<file path="config.mk">
export PLATFORM = asap7
export DESIGN_NAME = bidir_port_ctrl_flat
export DESIGN_NICKNAME = d
export VERILOG_FILES = /design/src/rtl/bidir_port_ctrl_if.sv /design/src/rtl/bidir_port_ctrl.sv /design/src/flat_wrapper.sv
export SDC_FILE = /design/constraint.sdc
export NUM_CORES = 1
export LEC_CHECK = 0
export ABC_CLOCK_PERIOD_IN_PS = 430
export BUFFER_PORTS_ARGS = -buffer_cell BUFx4_ASAP7_75t_R
export CAP_MARGIN = 10
export CORE_ASPECT_RATIO = 0.6
export CORE_UTILIZATION = 35
export CORNER = TC
export DETAILED_ROUTE_END_ITERATION = 8
export PLACE_DENSITY_LB_ADDON = 0.1
export SLEW_MARGIN = 10
export SYNTH_ARGS = -nofsm -noshare
export SYNTH_HDL_FRONTEND = slang
export SYNTH_SLANG_ARGS = --single-unit
</file>
<file path="constraint.sdc">
# times in ps, capacitances in fF
create_clock -name clk -period 430 [get_ports clk]
set_input_delay 0 -clock clk [delete_from_list [all_inputs] [get_ports clk]]
set_output_delay 0 -clock clk [all_outputs]
set_load 0.5 [all_outputs]
</file>
<file path="src/rtl/bidir_port_ctrl_if.sv">
// Bus bundle for the half-duplex line controller: local tx byte stream, far-end
// request/valid, line data both ways, buffer direction control, rx byte stream.
// master = the side that sources tx bytes, drives peer signals and samples the line;
// slave  = the controller itself.
interface bidir_port_ctrl_if #(
   parameter int WIDTH = 8
);
   logic             tx_valid;
   logic [WIDTH-1:0] tx_data;
   logic             tx_ready;
   logic             peer_req;
   logic             peer_valid;
   logic [WIDTH-1:0] line_in;
   logic [WIDTH-1:0] line_out;
   logic             line_oe;
   logic             rx_valid;
   logic [WIDTH-1:0] rx_data;
   logic             busy;

   modport master (
      output tx_valid, tx_data, peer_req, peer_valid, line_in,
      input  tx_ready, line_out, line_oe, rx_valid, rx_data, busy
   );

   modport slave (
      input  tx_valid, tx_data, peer_req, peer_valid, line_in,
      output tx_ready, line_out, line_oe, rx_valid, rx_data, busy
   );
endinterface

</file>
<file path="src/rtl/bidir_port_ctrl.sv">
// Direction/turnaround sequencer for a half-duplex line behind a bidirectional buffer.
// Latency: tx byte reaches line_out 1 cycle after accept; rx byte reaches rx_data 1 cycle after sample.
// Backpressure: tx_ready only in TX; bursts capped at MAX_BURST; no backpressure on rx (pulse output).
//
// Ports:
//   clk     - single clock, all state changes on rising edge
//   rst     - asynchronous active-high reset
//   bus     - slave side of bidir_port_ctrl_if:
//             tx_valid/tx_data/tx_ready  local transmit byte stream
//             peer_req/peer_valid        far end requests line / drives a byte
//             line_in/line_out/line_oe   buffer data in, registered data out, registered direction
//             rx_valid/rx_data           registered received byte, one-cycle pulse
//             busy                       high whenever the FSM is not IDLE
module bidir_port_ctrl #(
   parameter int WIDTH       = 8,
   parameter int TURN_CYCLES = 2,    // 1..15
   parameter int MAX_BURST   = 16    // 1..255
) (
   input  logic               clk,
   input  logic               rst,
   bidir_port_ctrl_if.slave   bus
);

   typedef enum logic [2:0] {
      IDLE    = 3'd0,
      TURN_TX = 3'd1,
      TX      = 3'd2,
      DRAIN   = 3'd3,
      TURN_RX = 3'd4,
      RX      = 3'd5
   } state_t;

   // Terminal values of the two counters, sized to the counter widths.
   localparam logic [3:0] TURN_LAST  = 4'(TURN_CYCLES - 1);
   localparam logic [7:0] BURST_LAST = 8'(MAX_BURST - 1);

   state_t           state_q;
   state_t           state_d;

   logic [3:0]       turn_cnt_q;
   logic [7:0]       burst_cnt_q;

   logic [WIDTH-1:0] line_out_q;
   logic             line_oe_q;
   logic             rx_valid_q;
   logic [WIDTH-1:0] rx_data_q;

   logic             tx_ready_c;
   logic             busy_c;
   logic             line_oe_d;

   logic             turn_done;
   logic             burst_last;
   logic             tx_accept;
   logic             rx_capture;
   logic             state_change;

   // Turn states last exactly TURN_CYCLES cycles: the counter starts at 0 on
   // entry and the exit is taken while it reads TURN_CYCLES-1.
   assign turn_done    = (turn_cnt_q == TURN_LAST);
   // The byte being accepted now is the MAX_BURST-th of this burst.
   assign burst_last   = (burst_cnt_q == BURST_LAST);
   assign tx_accept    = (state_q == TX) && bus.tx_valid;
   // In the cycle peer_req drops we leave RX and ignore peer_valid.
   assign rx_capture   = (state_q == RX) && bus.peer_req && bus.peer_valid;
   assign state_change = (state_d != state_q);

   //------------------------------------------------------------------
   // State register
   //------------------------------------------------------------------
   always_ff @(posedge clk or posedge rst) begin
      if (rst) begin
         state_q <= IDLE;
      end else begin
         state_q <= state_d;
      end
   end

   //------------------------------------------------------------------
   // Next-state logic
   //------------------------------------------------------------------
   always_comb begin
      state_d = state_q;
      case (state_q)
         IDLE: begin
            // A far-end request wins over a pending local byte.
            if (bus.peer_req) begin
               state_d = RX;
            end else if (bus.tx_valid) begin
               state_d = TURN_TX;
            end
         end
         TURN_TX: begin
            // Committed once entered; tx_valid dropping does not abort.
            if (turn_done) begin
               state_d = TX;
            end
         end
         TX: begin
            // peer_req is not looked at here; the burst ends on its own.
            if (!bus.tx_valid || burst_last) begin
               state_d = DRAIN;
            end
         end
         DRAIN: begin
            state_d = TURN_RX;
         end
         TURN_RX: begin
            if (turn_done) begin
               state_d = IDLE;
            end
         end
         RX: begin
            if (!bus.peer_req) begin
               state_d = IDLE;
            end
         end
         default: begin
            state_d = IDLE;
         end
      endcase
   end

   //------------------------------------------------------------------
   // Output logic
   //------------------------------------------------------------------
   always_comb begin
      tx_ready_c = 1'b0;
      busy_c     = 1'b0;
      line_oe_d  = 1'b0;
      if (state_q == TX) begin
         tx_ready_c = 1'b1;
      end
      if (state_q != IDLE) begin
         busy_c = 1'b1;
      end
      // line_oe is registered, so it is computed from the state being entered;
      // the register then matches the current state cycle for cycle.
      if ((state_d == TX) || (state_d == DRAIN)) begin
         line_oe_d = 1'b1;
      end
   end

   //------------------------------------------------------------------
   // Counters
   //------------------------------------------------------------------
   always_ff @(posedge clk or posedge rst) begin
      if (rst) begin
         turn_cnt_q <= 4'd0;
      end else if (state_change) begin
         turn_cnt_q <= 4'd0;
      end else if ((state_q == TURN_TX) || (state_q == TURN_RX)) begin
         turn_cnt_q <= turn_cnt_q + 4'd1;
      end
   end

   // Cleared on entry to TURN_TX; the MAX_BURST cap keeps it from wrapping.
   always_ff @(posedge clk or posedge rst) begin
      if (rst) begin
         burst_cnt_q <= 8'd0;
      end else if ((state_d == TURN_TX) && (state_q != TURN_TX)) begin
         burst_cnt_q <= 8'd0;
      end else if (tx_accept) begin
         burst_cnt_q <= burst_cnt_q + 8'd1;
      end
   end

   //------------------------------------------------------------------
   // Line and receive datapath
   //------------------------------------------------------------------
   always_ff @(posedge clk or posedge rst) begin
      if (rst) begin
         line_out_q <= '0;
         line_oe_q  <= 1'b0;
      end else begin
         line_oe_q <= line_oe_d;
         // line_out moves only on an accepted byte and holds otherwise,
         // so DRAIN keeps presenting the last byte of the burst.
         if (tx_accept) begin
            line_out_q <= bus.tx_data;
         end
      end
   end

   always_ff @(posedge clk or posedge rst) begin
      if (rst) begin
         rx_valid_q <= 1'b0;
         rx_data_q  <= '0;
      end else begin
         rx_valid_q <= rx_capture;
         if (rx_capture) begin
            rx_data_q <= bus.line_in;
         end
      end
   end

   assign bus.tx_ready = tx_ready_c;
   assign bus.busy     = busy_c;
   assign bus.line_out = line_out_q;
   assign bus.line_oe  = line_oe_q;
   assign bus.rx_valid = rx_valid_q;
   assign bus.rx_data  = rx_data_q;

endmodule

</file>
<file path="src/flat_wrapper.sv">
// flat-port wrapper written by rule: the top's interface ports become plain ports
module bidir_port_ctrl_flat 
#(
   parameter int WIDTH       = 8,
   parameter int TURN_CYCLES = 2,            
   parameter int MAX_BURST   = 16             
)
  (clk, rst, bus_tx_valid, bus_tx_data, bus_peer_req, bus_peer_valid, bus_line_in, bus_tx_ready, bus_line_out, bus_line_oe, bus_rx_valid, bus_rx_data, bus_busy);
  bidir_port_ctrl_if #(.WIDTH(WIDTH)) bus_i ();
  input  logic clk;
  input  logic rst;
  input wire logic [$bits(bus_i.tx_valid)-1:0] bus_tx_valid;
  input wire logic [$bits(bus_i.tx_data)-1:0] bus_tx_data;
  input wire logic [$bits(bus_i.peer_req)-1:0] bus_peer_req;
  input wire logic [$bits(bus_i.peer_valid)-1:0] bus_peer_valid;
  input wire logic [$bits(bus_i.line_in)-1:0] bus_line_in;
  output wire logic [$bits(bus_i.tx_ready)-1:0] bus_tx_ready;
  output wire logic [$bits(bus_i.line_out)-1:0] bus_line_out;
  output wire logic [$bits(bus_i.line_oe)-1:0] bus_line_oe;
  output wire logic [$bits(bus_i.rx_valid)-1:0] bus_rx_valid;
  output wire logic [$bits(bus_i.rx_data)-1:0] bus_rx_data;
  output wire logic [$bits(bus_i.busy)-1:0] bus_busy;
  assign bus_i.tx_valid = bus_tx_valid;
  assign bus_i.tx_data = bus_tx_data;
  assign bus_i.peer_req = bus_peer_req;
  assign bus_i.peer_valid = bus_peer_valid;
  assign bus_i.line_in = bus_line_in;
  assign bus_tx_ready = bus_i.tx_ready;
  assign bus_line_out = bus_i.line_out;
  assign bus_line_oe = bus_i.line_oe;
  assign bus_rx_valid = bus_i.rx_valid;
  assign bus_rx_data = bus_i.rx_data;
  assign bus_busy = bus_i.busy;
  bidir_port_ctrl #(.WIDTH(WIDTH), .TURN_CYCLES(TURN_CYCLES), .MAX_BURST(MAX_BURST)) u_core (.clk(clk), .rst(rst), .bus(bus_i));
endmodule
</file>
Word level (Yosys, flattened, before mapping). Index checks and enable logic that the tools add are counted.

Multiply operators: 0. Divide/modulo/power cells: 0. Bitwise operators: 0. Shift operators: 0. Reduce and logical (&&, ||, !) cells: 12. $lt $le $gt $ge: 0. $add $sub $neg: 2. Multiplexer cells: 14. Equality and inequality tests: 12.

Operators by type and width (number): 3-bit two-way mux (6); 3-bit case mux with 6 select lines (1); 8-bit two-way mux (2); 3-bit by 2-bit equality test with 1-bit output (second input constant) (4); 8-bit by 1-bit adder with 8-bit output (second input constant) (1); 8-bit by 4-bit equality test with 1-bit output (second input constant) (1); 4-bit two-way mux (2); 3-bit by 1-bit equality test with 1-bit output (second input constant) (2); 3-bit equality test (second input constant) (2); 4-bit by 1-bit adder with 4-bit output (second input constant) (1); 4-bit by 1-bit equality test with 1-bit output (second input constant) (1); 1-bit logical AND (4); 2-bit nonzero test (2); 3-bit logical NOT (1); 1-bit logical OR (3); 1-bit two-way mux (3); 3-bit by 1-bit inequality test with 1-bit output (second input constant) (1); 3-bit inequality test (1); 3-bit nonzero test (1); 1-bit logical NOT (1).

Bits in read-only memories: 0. Output and inout port bits: 20. Input bits: 21. Memory bits (writable): 0. Word-level logic and storage cells: 47. Bits in latches: 0. Register bits: 33. Memories kept: 0.

Depth between registers and ports, before layout. Gate-level depths: netlist (run 1).

Depth in word-level cells: 7. Gate-level depth with buffers: 7. Depth with buffers taken out: 5.

Worst setup path after synthesis (run 1). OpenSTA, ideal clock, no wires.

Path type: reg-to-reg. Start: reg u_core.burst_cnt_q[0]. End: reg u_core.burst_cnt_q[7]. Stages on the path, launching flop included: 6. Clock period less this slack: 269.1 ps. Buffers on the path: 0. Arrival: 250.5 ps. Slack: 160.9 ps. Required time: 411.4 ps. Library setup time: 18.6 ps. Path through: DFFASRHQNx1 OR3x1 OR5x1 OR4x1 XNOR2x1 AND2x4.

Cells in the longest elaborated chain, start to end: 7. Elaborated cells between the ends (all ways): 10. Those cells by class: 1 x add/sub; 2 x eq/ne; 4 x mux; 3 x reduce/logical.

RTL lines: start: declaration (RTL line bidir_port_ctrl.sv:41) `logic [7:0] burst_cnt_q;`; start signal: assignment (RTL line bidir_port_ctrl.sv:164) `burst_cnt_q <= burst_cnt_q + 8'd1;`; 8-bit by 4-bit equality test with 1-bit output (RTL line bidir_port_ctrl.sv:62) `assign burst_last = (burst_cnt_q == BURST_LAST);`; 1-bit logical OR (RTL line bidir_port_ctrl.sv:101) `if (!bus.tx_valid || burst_last) begin`; 3-bit two-way mux (RTL line bidir_port_ctrl.sv:101); 3-bit case mux with 6 select lines (RTL line bidir_port_ctrl.sv:84) `case (state_q)`; 3-bit by 1-bit equality test with 1-bit output (RTL line bidir_port_ctrl.sv:161) `end else if ((state_d == TURN_TX) && (state_q != TURN_TX)) begin`; 1-bit logical AND (RTL line bidir_port_ctrl.sv:161); 8-bit two-way mux / 2-bit nonzero test (equally long branches).

Several ways; a longest one is shown, not always the timed one. The select of a mux whose other input is x is not followed. A chain may end at the register's enable or synchronous reset.

Final worst setup path (run 1).
Start: reg u_core.state_q[0]. End: reg u_core.line_out_q[1] (netlist: u_core.bus.line_out[1]).

Cells in the longest elaborated chain, start to end: 2.

RTL lines: start: declaration (RTL line bidir_port_ctrl.sv:37) `state_t state_q;`; start signal: assignment (RTL line bidir_port_ctrl.sv:75) `state_q <= state_d;`; 3-bit by 2-bit equality test with 1-bit output (RTL line bidir_port_ctrl.sv:63) `assign tx_accept = (state_q == TX) && bus.tx_valid;`; 1-bit logical AND (RTL line bidir_port_ctrl.sv:63); end signal: assignment (RTL line bidir_port_ctrl.sv:180) `line_out_q <= bus.tx_data;`; end: declaration (RTL line bidir_port_ctrl.sv:43) `logic [WIDTH-1:0] line_out_q;`.

No other way between the ends.

==> key figures, run 1 <==
Power
  • Leak: 23.69 nW
  • Final Power: 0.4060 mW
  • Max IR drop VDD: 0.004903 V
  • PD cells: 12410 nW/um^2

Synth
  • Cell variety after synth: 27
  • Avg Synthesized Cell Area: about 0.14 um^2
  • Post-synthesis register bit count: 32
  • Cells after Synth: 166
  • Ys Warns: 1
  • Sequential fraction of the synthesis area: 51.17%
  • Post-Syn Area: 23.71 um^2

Route
  • Via count: 1694
  • DR WL/cell: 1.316 um
  • Drt first pass iters: 3
  • Post-Route WL: 412 um
  • Starting DRT DRC Count: 60
  • Drt via density: about 5.4
  • Antenna Nets Post-Route: 0
  • Drt drc: 0

GRT
  • Pin count of the biggest net entering global routing: 33
  • Global-route wire length before repair: about 700 um
  • Vias in the first global route: 1674
  • Tot GR Track Use: 5.091%
  • Total congestion overflow: 0

Floorplanning
  • Row count: 23
  • Num ports: 41
  • Die area: between 100 and 150 um^2
  • Die height: roughly 8.4 um
  • Die width: about 13 um
  • Starting Density: a little over a third
  • Core Area: about 66 um^2

STA
  • Final Hold Viols: 0
  • Final min period: around 310 ps
  • RSZ-0062 raised after global routing: no
  • Setup violators final: 0
  • Final Cycle Share: 71.82%
  • Max-slew violations: 0
  • Rel. slew slack: around two thirds
  • Final TNS setup: 0 ps
  • Worst Tran Pin Value: 103.5 ps
  • Max Fclk: 3238 MHz
  • Clock Skew: 5.267 ps

Setup path
  • WS Path Type: flip-flop to flip-flop
  • Startpoint types: flip-flop
  • Req. time, crit path: 464 ps
  • Crit end category: flip-flop
  • Crit path DAT: 343 ps
  • CP max FO: 11

Worst hold path
  • Hold Path Class: input port to async pin

Placed design
  • Final HPWL DP: approximately 310 um
  • DP Area: 30.11 um^2
  • GP Congestion: slightly below 0.5
  • PortBufs: 40
  • Placed instance count: 279

Layout
  • P&R area growth vs syn: 38.01%
  • Fraction of layout cells with a size suffix above 1: 43.45%
  • Final Instance Area: 32.72 um^2
  • Final core utilization: between 40 and 50%
  • Final non-filler cell total: ~310
  • Final net count: 287
  • Number of diodes: 0

CTS
  • Worst-case clock buffer depth: 2
  • Htree depth: 2
  • CTS tree: done
  • Clock-pin slew on the worst setup and hold paths: 32 ps
  • Clock sink count: 32
  • CTS Buf Count: 5
  • Worst skew pair latency: ~51 ps
  • Clock root buffer: BUFx2
  • Post-CTS resize count: 0

Run
  • Number of max-cap violations: 0

Outcome
  • Status: finished, final reports clean
-- synth_stat cells --
| library cell | n | share of area [%] |
|---|---|---|
| OA211x2 | 1 | 0.49 |
| XNOR2x1 | 2 | 1.5 |
| NAND2x1 | 16 | 5.9 |
| AND2x2 | 6 | 2.2 |
| INVx2 | 1 | 0.25 |
| AO32x1 | 2 | 0.98 |
| BUFx2 | 2 | 0.62 |
| OR2x2 | 9 | 3.3 |
| BUFx3 | 3 | 1.1 |
| NOR2x1 | 4 | 1.5 |
| AOI211x1 | 1 | 0.74 |
| TIEHIx1 | 1 | 0.18 |
| OAI21x1 | 2 | 0.98 |
| XOR2x2 | 1 | 0.68 |
| DFFASRHQNx1 | 32 | 51 |
| AND3x1 | 9 | 3.3 |
| AND2x4 | 1 | 0.62 |
| AOI21x1 | 1 | 0.49 |
| OA21x2 | 16 | 6.9 |
| BUFx6f | 1 | 0.62 |
| OR5x1 | 2 | 0.98 |
| AND4x1 | 1 | 0.43 |
| AO21x1 | 5 | 1.8 |
| INVx1 | 32 | 5.9 |
| XNOR2x2 | 5 | 3.4 |
| OR3x1 | 6 | 2.2 |
| OR4x1 | 4 | 1.7 |
-- cells by family after synthesis --
logic type / Yosys count / synth area share (%)
xor gates and xnor gates: 8 / 5.535
other: 1 / 0.1845
and+or+nand+nor: 58 / 22.20
buffers and inverters: 39 / 8.487
AOI/OAI and AO/OA: 28 / 12.42
DFF: 32 / 51.17
-- state kept, by name (all words and copies together) (netlist names) --
name,flops
u_core.turn_cnt_q,4
u_core.bus.line_out,8
u_core.bus.rx_data,8
u_core.state_q,3
u_core.bus.rx_valid,1
u_core.burst_cnt_q,8
-- power by group --
| group | internal [mW] | leakage [nW] | switching (mW) |
|---|---|---|---|
| combinational | 0.118 | 17.5 | 0.0702 |
| clock | 0.0247 | 0.793 | 0.0303 |
| sequential | 0.131 | 5.43 | 0.0327 |
| total | 0.273 | 23.7 | 0.133 |
-- timing repair --
action / 4_1_cts / 5_1_grt
setup buffers: 0 / 0
hold buffers: 26 / 0
hold endpoints to repair: 49 / 0
-- placed cells by master, fill, tap and decap left out, types with 4 or more instances in the layout --
cell         instances
AND3x1               9
NAND2x1             16
AND2x2               6
XNOR2x2              5
NOR2x1               4
DFFASRHQNx1         32
BUFx2               32
TIEHIx1             32
BUFx4               40
OR3x1                6
OA21x2              16
OR4x1                4
INVx1               32
OR2x2                9
AO21x1               5
-- critical path: stages, from the launching register on --
cell         delay, ps
DFFASRHQNx1        104
NAND2x1             35
OR3x1               66
BUFx3               45
NAND2x1             15
OA21x2              23
-- area by class of cell --
class                      count  area, um^2
timing repair buffer          68       6.153
tie                           32       1.400
clock buffer                   7      0.6415
multi-input combinational     94       9.521
sequential                    32       12.13
inverter                      33       1.458
clock inverter                 1     0.07290
tap                           46       1.341
fill                         359       33.01
-- routing by layer --
| layer | up-vias | GRT usage (%) | routed length, um |
|---|---|---|---|
| M3 | 73 | 8.663 | 170 |
| M5 | 0 | 2.632 | 35 |
| M2 | 894 | 11.99 | 181 |
| M4 | 41 | 1.968 | 24 |
| M1 | 686 | - | - |
| M7 | - | 0 | 0 |
| M6 | 0 | 0 | 0 |
-- worst paths after layout --
kind | endpoint | slack, ps | cells after the start | start
worst max-delay path | u_core.bus.line_out[1]$_DFFE_PP0P_ | 121 | 5 | u_core.state_q[0]$_DFF_PP0_
worst min-delay path | u_core.turn_cnt_q[1]$_DFFE_PP0P_ | 3 | 4 | rst
worst max register to register | u_core.bus.line_out[1]$_DFFE_PP0P_ | 121 | 5 | u_core.state_q[0]$_DFF_PP0_
worst min register to register | u_core.bus.line_out[4]$_DFFE_PP0P_ | 69 | 2 | u_core.bus.line_out[4]$_DFFE_PP0P_
max in group asynchronous | u_core.burst_cnt_q[4]$_DFFE_PP0P_ | 396 | 4 | rst
min in group clk | u_core.state_q[2]$_DFF_PP0_ | 5 | 4 | bus_peer_req
-- through the flow --
step                hold slack (ps)  setup WS (ps)
floorplan                     10.67          160.9
global placement              34.77          130.4
detailed placement            34.84          128.0
CTS                           2.719          121.4
global route                 0.8638          111.4
finish                        3.456          121.2
No activity file was read; power rests on OpenSTA's default activity.
==> run 2: changes to the inputs <==
--- a/config.mk
+++ b/config.mk
@@ -5,7 +5,7 @@
 export SDC_FILE = /design/constraint.sdc
 export NUM_CORES = 1
 export LEC_CHECK = 0
-export ABC_CLOCK_PERIOD_IN_PS = 430
+export ABC_CLOCK_PERIOD_IN_PS = 265
 export BUFFER_PORTS_ARGS = -buffer_cell BUFx4_ASAP7_75t_R
 export CAP_MARGIN = 10
 export CORE_ASPECT_RATIO = 0.6
==> constraint.sdc (replaced) <==
# times in ps, capacitances in fF
create_clock -name clk -period 265 [get_ports clk]
set_input_delay 0 -clock clk [delete_from_list [all_inputs] [get_ports clk]]
set_output_delay 0 -clock clk [all_outputs]
set_load 0.5 [all_outputs]
==> key figures, run 2 (synthesis results as in run 1) <==
Outcome
  • Status: finished, final reports clean

Layout
  • Fillers: 362
  • Final non-filler cell total: 324
  • Final net count: 298
  • Number of diodes: 0
  • Fraction of layout cells with a size suffix above 1: 45.68%
  • Footprint of the multi-input gates: 9.521 um^2
  • Commonest non-fill, non-tap cell in the layout: BUFx4
  • Final Instance Area: 33.97 um^2
  • Commonest cells after routing, fill and taps aside: BUFx4 (40), INVx1 (32), DFFASRHQNx1 (32), TIEHIx1 (32), BUFx2 (31)
  • P&R area growth vs syn: 43.30%
  • Sequential cell area: 12.13 um^2

Setup path
  • Crit end category: flip-flop
  • Req. time, crit path: 300 ps
  • Crit path max-delay cell type: DFFASRHQNx1
  • Crit path DAT: about 300 ps
  • CP Depth: 5
  • CP cell instances: OR3x1 -> OR5x1 -> OR4x1 -> XNOR2x1 -> AND2x4
  • CP max stage delay: roughly 67 ps
  • Worst-case reg-to-reg path depth: 5
  • R2R setup slack: 5 ps
  • Startpoint types: flip-flop
  • CP startpoint: u_core.burst_cnt_q[1]$_DFFE_PP0P_
  • CP top delay family: simple AND/OR/NAND/NOR gates
  • Reg-to-reg endpoint: u_core.burst_cnt_q[7]$_DFFE_PP0P_
  • Buf/Inv on CP: 0
  • CP max FO: 3
  • Worst r2r src: u_core.burst_cnt_q[1]$_DFFE_PP0P_
  • WS Path Type: flip-flop to flip-flop
  • Critical path capture point: u_core.burst_cnt_q[7]$_DFFE_PP0P_

STA
  • Final TNS setup: 0 ps
  • Setup violators final: 0
  • Final Cycle Share: between 90 and 100%
  • Rel. slew slack: 69.01%
  • Clock Skew: 4.688 ps
  • RSZ-0062 raised after global routing: yes
  • Max Fclk: about 3800 MHz
  • Final Hold Viols: 0
  • Max-slew violations: 0
  • Worst Tran Pin Value: 99.16 ps
  • Final min period: approximately 260 ps

GRT
  • Total congestion overflow: 0
  • Pin count of the biggest net entering global routing: 33
  • Vias in the first global route: 1662
  • Global-route wire length before repair: 755 um
  • Tot GR Track Use: 5.647%

Route
  • Post-Route WL: 446 um
  • Drt via density: 5.451
  • Drt first pass iters: 3
  • Starting DRT DRC Count: 40
  • Drt drc: 0
  • Antenna Nets Post-Route: 0
  • Via count: 1766
  • DR WL/cell: 1.377 um

CTS
  • Clock sink count: 32
  • Worst skew pair latency: 51 ps
  • Clock root buffer: BUFx2
  • Clock-pin slew on the worst setup and hold paths: approximately 31 ps
  • CTS Buf Count: 5
  • Worst-case clock buffer depth: 2
  • Htree depth: 2
  • Post-CTS resize count: 0
  • CTS tree: done

Run
  • Number of max-cap violations: 0

Floorplanning
  • Num ports: 41
  • Row count: 23
  • Die area: 105.7 um^2
  • Starting Density: 36.07%
  • Die height: 8.375 um
  • Die width: 12.63 um
  • Core Area: 65.73 um^2

Worst hold path
  • Hold Path Class: input port to async pin

Power
  • Leak: 25.98 nW
  • Internal Dissipation: 0.4852 mW
  • Switching part of the total: 31.26%
  • Max IR drop VDD: between 0.009 and 0.01 V
  • P_sw: 0.2207 mW
  • Logic pwr share: 48.6%
  • Clock Power Share: 15.8%
  • Seq pwr share: a little over a third
  • Final Power: 0.7059 mW
  • PD cells: about 21000 nW/um^2

Placed design
  • DP Area: 31.13 um^2
  • Placed instance count: 290
  • PortBufs: 40
  • Final HPWL DP: 325.2 um
  • GP Congestion: 0.5055
[run 2: cell types whose count changed in the layout (fill, tap and decap cells not counted), sizes merged]
| cell | previous run | this run |
|---|---|---|
| INV | 34 | 33 |
| BUF | 75 | 87 |
[run 2: worst min path at each step]
stage                                               to  cells past startpoint
finish              u_core.bus.line_out[4]$_DFFE_PP0P_                      4
CTS                  u_core.bus.rx_data[1]$_DFFE_PP0P_                      4
global route         u_core.bus.rx_data[1]$_DFFE_PP0P_                      4
global placement    u_core.bus.line_out[4]$_DFFE_PP0P_                      2
detailed placement  u_core.bus.line_out[2]$_DFFE_PP0P_                      2
floorplan           u_core.bus.line_out[0]$_DFFE_PP0P_                      1
[run 2: cell type report]
| class | instances | share of cell area (%) |
|---|---|---|
| flip-flops and latches | 32 | 35.71 |
| multi-input cells | 94 | 28.03 |
| repair buffers | 79 | 21.12 |
| well taps | 46 | 3.948 |
| inverters | 33 | 4.292 |
| clock buffers | 8 | 2.790 |
| tie cells | 32 | 4.120 |
[run 2: tightest hold or removal path, delay by kind of cell]
family / cells / cell delay, ps
buf+inv: 4 / 91
[run 2: metal layers]
| layer | track usage (%) | up-vias | share of wire [%] | wire length [um] |
|---|---|---|---|---|
| M5 | 2.796 | 0 | 6.5 | 29 |
| M6 | 0 | 0 | 0 | 0 |
| M7 | 0 | - | 0 | 0 |
| M1 | - | 709 | - | - |
| M3 | 9.271 | 103 | 41 | 182 |
| M4 | 2.154 | 33 | 8.3 | 37 |
| M2 | 13.81 | 921 | 44 | 196 |
[run 2: timing repair]
| item | 4_1_cts | 5_1_grt |
|---|---|---|
| hold buffers | 26 | 0 |
| endpoints found under the setup margin | 0 | 1 |
| setup buffers | 0 | 0 |
| hold endpoints to repair | 49 | 0 |
[run 2: metrics by stage]
| stage | utilization, % | setup slack [ps] | hold slack (ps) |
|---|---|---|---|
| after CTS | 51.69 | 4.618 | 2.859 |
| final | 51.69 | 4.955 | 2.699 |
| after detailed placement | 47.36 | 10.33 | 34.80 |
| after global routing | 51.69 | -2.936 | 1.068 |
| after floorplan | - | 2.099 | 10.67 |
| after global placement | 47.36 | 14.05 | 34.82 |
[run 2: power by group through the flow]
stage	Clock [mW]	Combinational, mW	Sequential, mW
5_1_grt	0.117	0.363	0.255
2_1_floorplan	0	0.234	0.247
3_5_place_dp	0	0.338	0.256
3_3_place_gp	0	0.340	0.256
4_1_cts	0.114	0.346	0.252
6_report	0.111	0.343	0.252
==> run 3: changes to the inputs <==
--- a/config.mk
+++ b/config.mk
@@ -8,8 +8,10 @@
 export ABC_CLOCK_PERIOD_IN_PS = 265
 export BUFFER_PORTS_ARGS = -buffer_cell BUFx4_ASAP7_75t_R
 export CAP_MARGIN = 10
+export CELL_PAD_IN_SITES_DETAIL_PLACEMENT = 1
+export CELL_PAD_IN_SITES_GLOBAL_PLACEMENT = 2
 export CORE_ASPECT_RATIO = 0.6
-export CORE_UTILIZATION = 35
+export CORE_UTILIZATION = 32
 export CORNER = TC
 export DETAILED_ROUTE_END_ITERATION = 8
 export PLACE_DENSITY_LB_ADDON = 0.1
==> key figures, run 3 (synthesis results as in run 1) <==
STA
  • Final TNS setup: 0 ps
  • Max Fclk: between 3000 and 4000 MHz
  • Worst Tran Pin Value: 114.4 ps
  • Final worst-path setup slack: 4.511 ps
  • Setup violators final: 0
  • Clock Skew: 3.068 ps
  • Final Cycle Share: 98.30%
  • Final min period: 260.5 ps
  • Final Hold Viols: 0
  • Max-slew violations: 0
  • Fin Hold WS: 4.217 ps
  • Rel. slew slack: 64.24%
  • RSZ-0062 raised after global routing: yes

Setup path
  • Worst-case reg-to-reg path depth: 5
  • Crit end category: flip-flop
  • Critical path capture point: u_core.burst_cnt_q[7]$_DFFE_PP0P_
  • Crit path max-delay cell type: DFFASRHQNx1
  • R2R setup slack: about 4.5 ps
  • CP startpoint: u_core.burst_cnt_q[0]$_DFFE_PP0P_
  • WS Path Type: flip-flop to flip-flop
  • CP max stage delay: 63 ps
  • Reg-to-reg endpoint: u_core.burst_cnt_q[7]$_DFFE_PP0P_
  • Startpoint types: flip-flop
  • CP Depth: 5
  • Crit path DAT: 298 ps
  • Buf/Inv on CP: 0
  • Worst r2r src: u_core.burst_cnt_q[0]$_DFFE_PP0P_
  • CP cell instances: OR3x1 -> OR5x1 -> OR4x1 -> XNOR2x1 -> AND2x4
  • Req. time, crit path: 302 ps
  • CP max FO: 3
  • CP top delay family: simple AND/OR/NAND/NOR gates

Power
  • Final Power: approximately 0.70 mW
  • Max IR drop VDD: 0.007112 V
  • PD cells: 20670 nW/um^2
  • Leak: 25.85 nW

CTS
  • Clock-pin slew on the worst setup and hold paths: approximately 21 ps
  • Worst-case clock buffer depth: 2
  • Htree depth: 2
  • Worst skew pair latency: 54 ps
  • CTS Buf Count: 5
  • Clock root buffer: BUFx4
  • Clock sink count: 32
  • CTS tree: done

Route
  • DR WL/cell: between 1.5 and 2 um
  • Drt via density: 5.394
  • Post-Route WL: 502 um
  • Top sig layer: M5
  • M4 wire len: just under 30 um
  • Drt first pass iters: 3
  • DR WL M3: 241 um
  • Starting DRT DRC Count: 41
  • Antenna Nets Post-Route: 0
  • Via count: between 1.5k and 2k
  • M2 WL: 212 um
  • Drt drc: 0

Floorplanning
  • Die height: 8.667 um
  • Starting Density: 33.05%
  • Die width: 13.11 um
  • Row count: 24
  • Die area: 113.6 um^2
  • Core Area: 71.73 um^2
  • Num ports: 41

Layout
  • P&R area growth vs syn: 43.67%
  • Fraction of layout cells with a size suffix above 1: 45.88%
  • Number of diodes: 0
  • Final non-filler cell total: 327
  • Commonest non-fill, non-tap cell in the layout: BUFx4
  • Commonest cells after routing, fill and taps aside: BUFx4 (45), INVx1 (32), DFFASRHQNx1 (32), TIEHIx1 (32), BUFx2 (29)
  • Final Instance Area: about 34 um^2
  • Fillers: 489
  • Final net count: 299
  • Final core utilization: 47.48%

Placed design
  • Final HPWL DP: around 370 um
  • Pre-CTS WS: -3.363 ps
  • DP Area: ~30 um^2
  • GP Congestion: ~0.51
  • Placed instance count: slightly below 300
  • PortBufs: 40

GRT
  • Global-route wire length before repair: 853 um
  • Vias in the first global route: 1840
  • Total congestion overflow: 0
  • Pin count of the biggest net entering global routing: 21
  • Tot GR Track Use: 5.716%

Outcome
  • Status: finished, final reports clean

Run
  • Number of max-cap violations: 0

Worst hold path
  • Hold Path Class: input port to flip-flop
## run 3: cell type report
type                       count  area (um^2)  area share [%]
sequential                    32        12.13           35.62
multi-input combinational     94        9.521           27.95
timing repair buffer          80        7.290           21.40
inverter                      33        1.458           4.281
tap                           48        1.400           4.110
tie                           32        1.400           4.110
clock buffer                   7       0.7873           2.312
clock inverter                 1      0.07290          0.2140
## run 3: per-layer routing
layer,vias up,track usage (%)
M1,710,-
M2,951,12.48
M3,74,11.26
M4,29,2.252
M5,0,1.829
M6,0,0
M7,-,0
## run 3: worst min-delay path by stage
stage,end,slack (ps),depth (start not counted),startpoint
floorplan,u_core.bus.line_out[0]$_DFFE_PP0P_,11,1,bus_tx_data[0]
global placement,u_core.bus.line_out[2]$_DFFE_PP0P_,35,2,bus_tx_data[2]
detailed placement,u_core.bus.line_out[0]$_DFFE_PP0P_,35,2,bus_tx_data[0]
CTS,u_core.state_q[2]$_DFF_PP0_,3,4,bus_peer_req
global route,u_core.bus.rx_data[0]$_DFFE_PP0P_,3,4,bus_line_in[0]
finish,u_core.state_q[2]$_DFF_PP0_,4,4,bus_peer_req
## run 3: worst reg2reg max path, stage by stage, from the launching register on
cell and delay (ps):
DFFASRHQNx1 63, OR3x1 39, OR5x1 58, OR4x1 46, XNOR2x1 17, AND2x4 20
## run 3: what timing repair did
| item | 4_1_cts | 5_1_grt |
|---|---|---|
| pin swaps | 0 | 1 |
| endpoints found under the setup margin | 1 | 2 |
| hold buffers | 28 | 0 |
| hold endpoints to repair | 30 | 0 |
| setup buffers | 0 | 2 |
| resized for setup | 1 | 0 |
## run 3: where the power goes
| group | switching [mW] | internal (mW) |
|---|---|---|
| combinational | 0.138 | 0.212 |
| sequential | 0.0370 | 0.212 |
| clock | 0.0495 | 0.0550 |
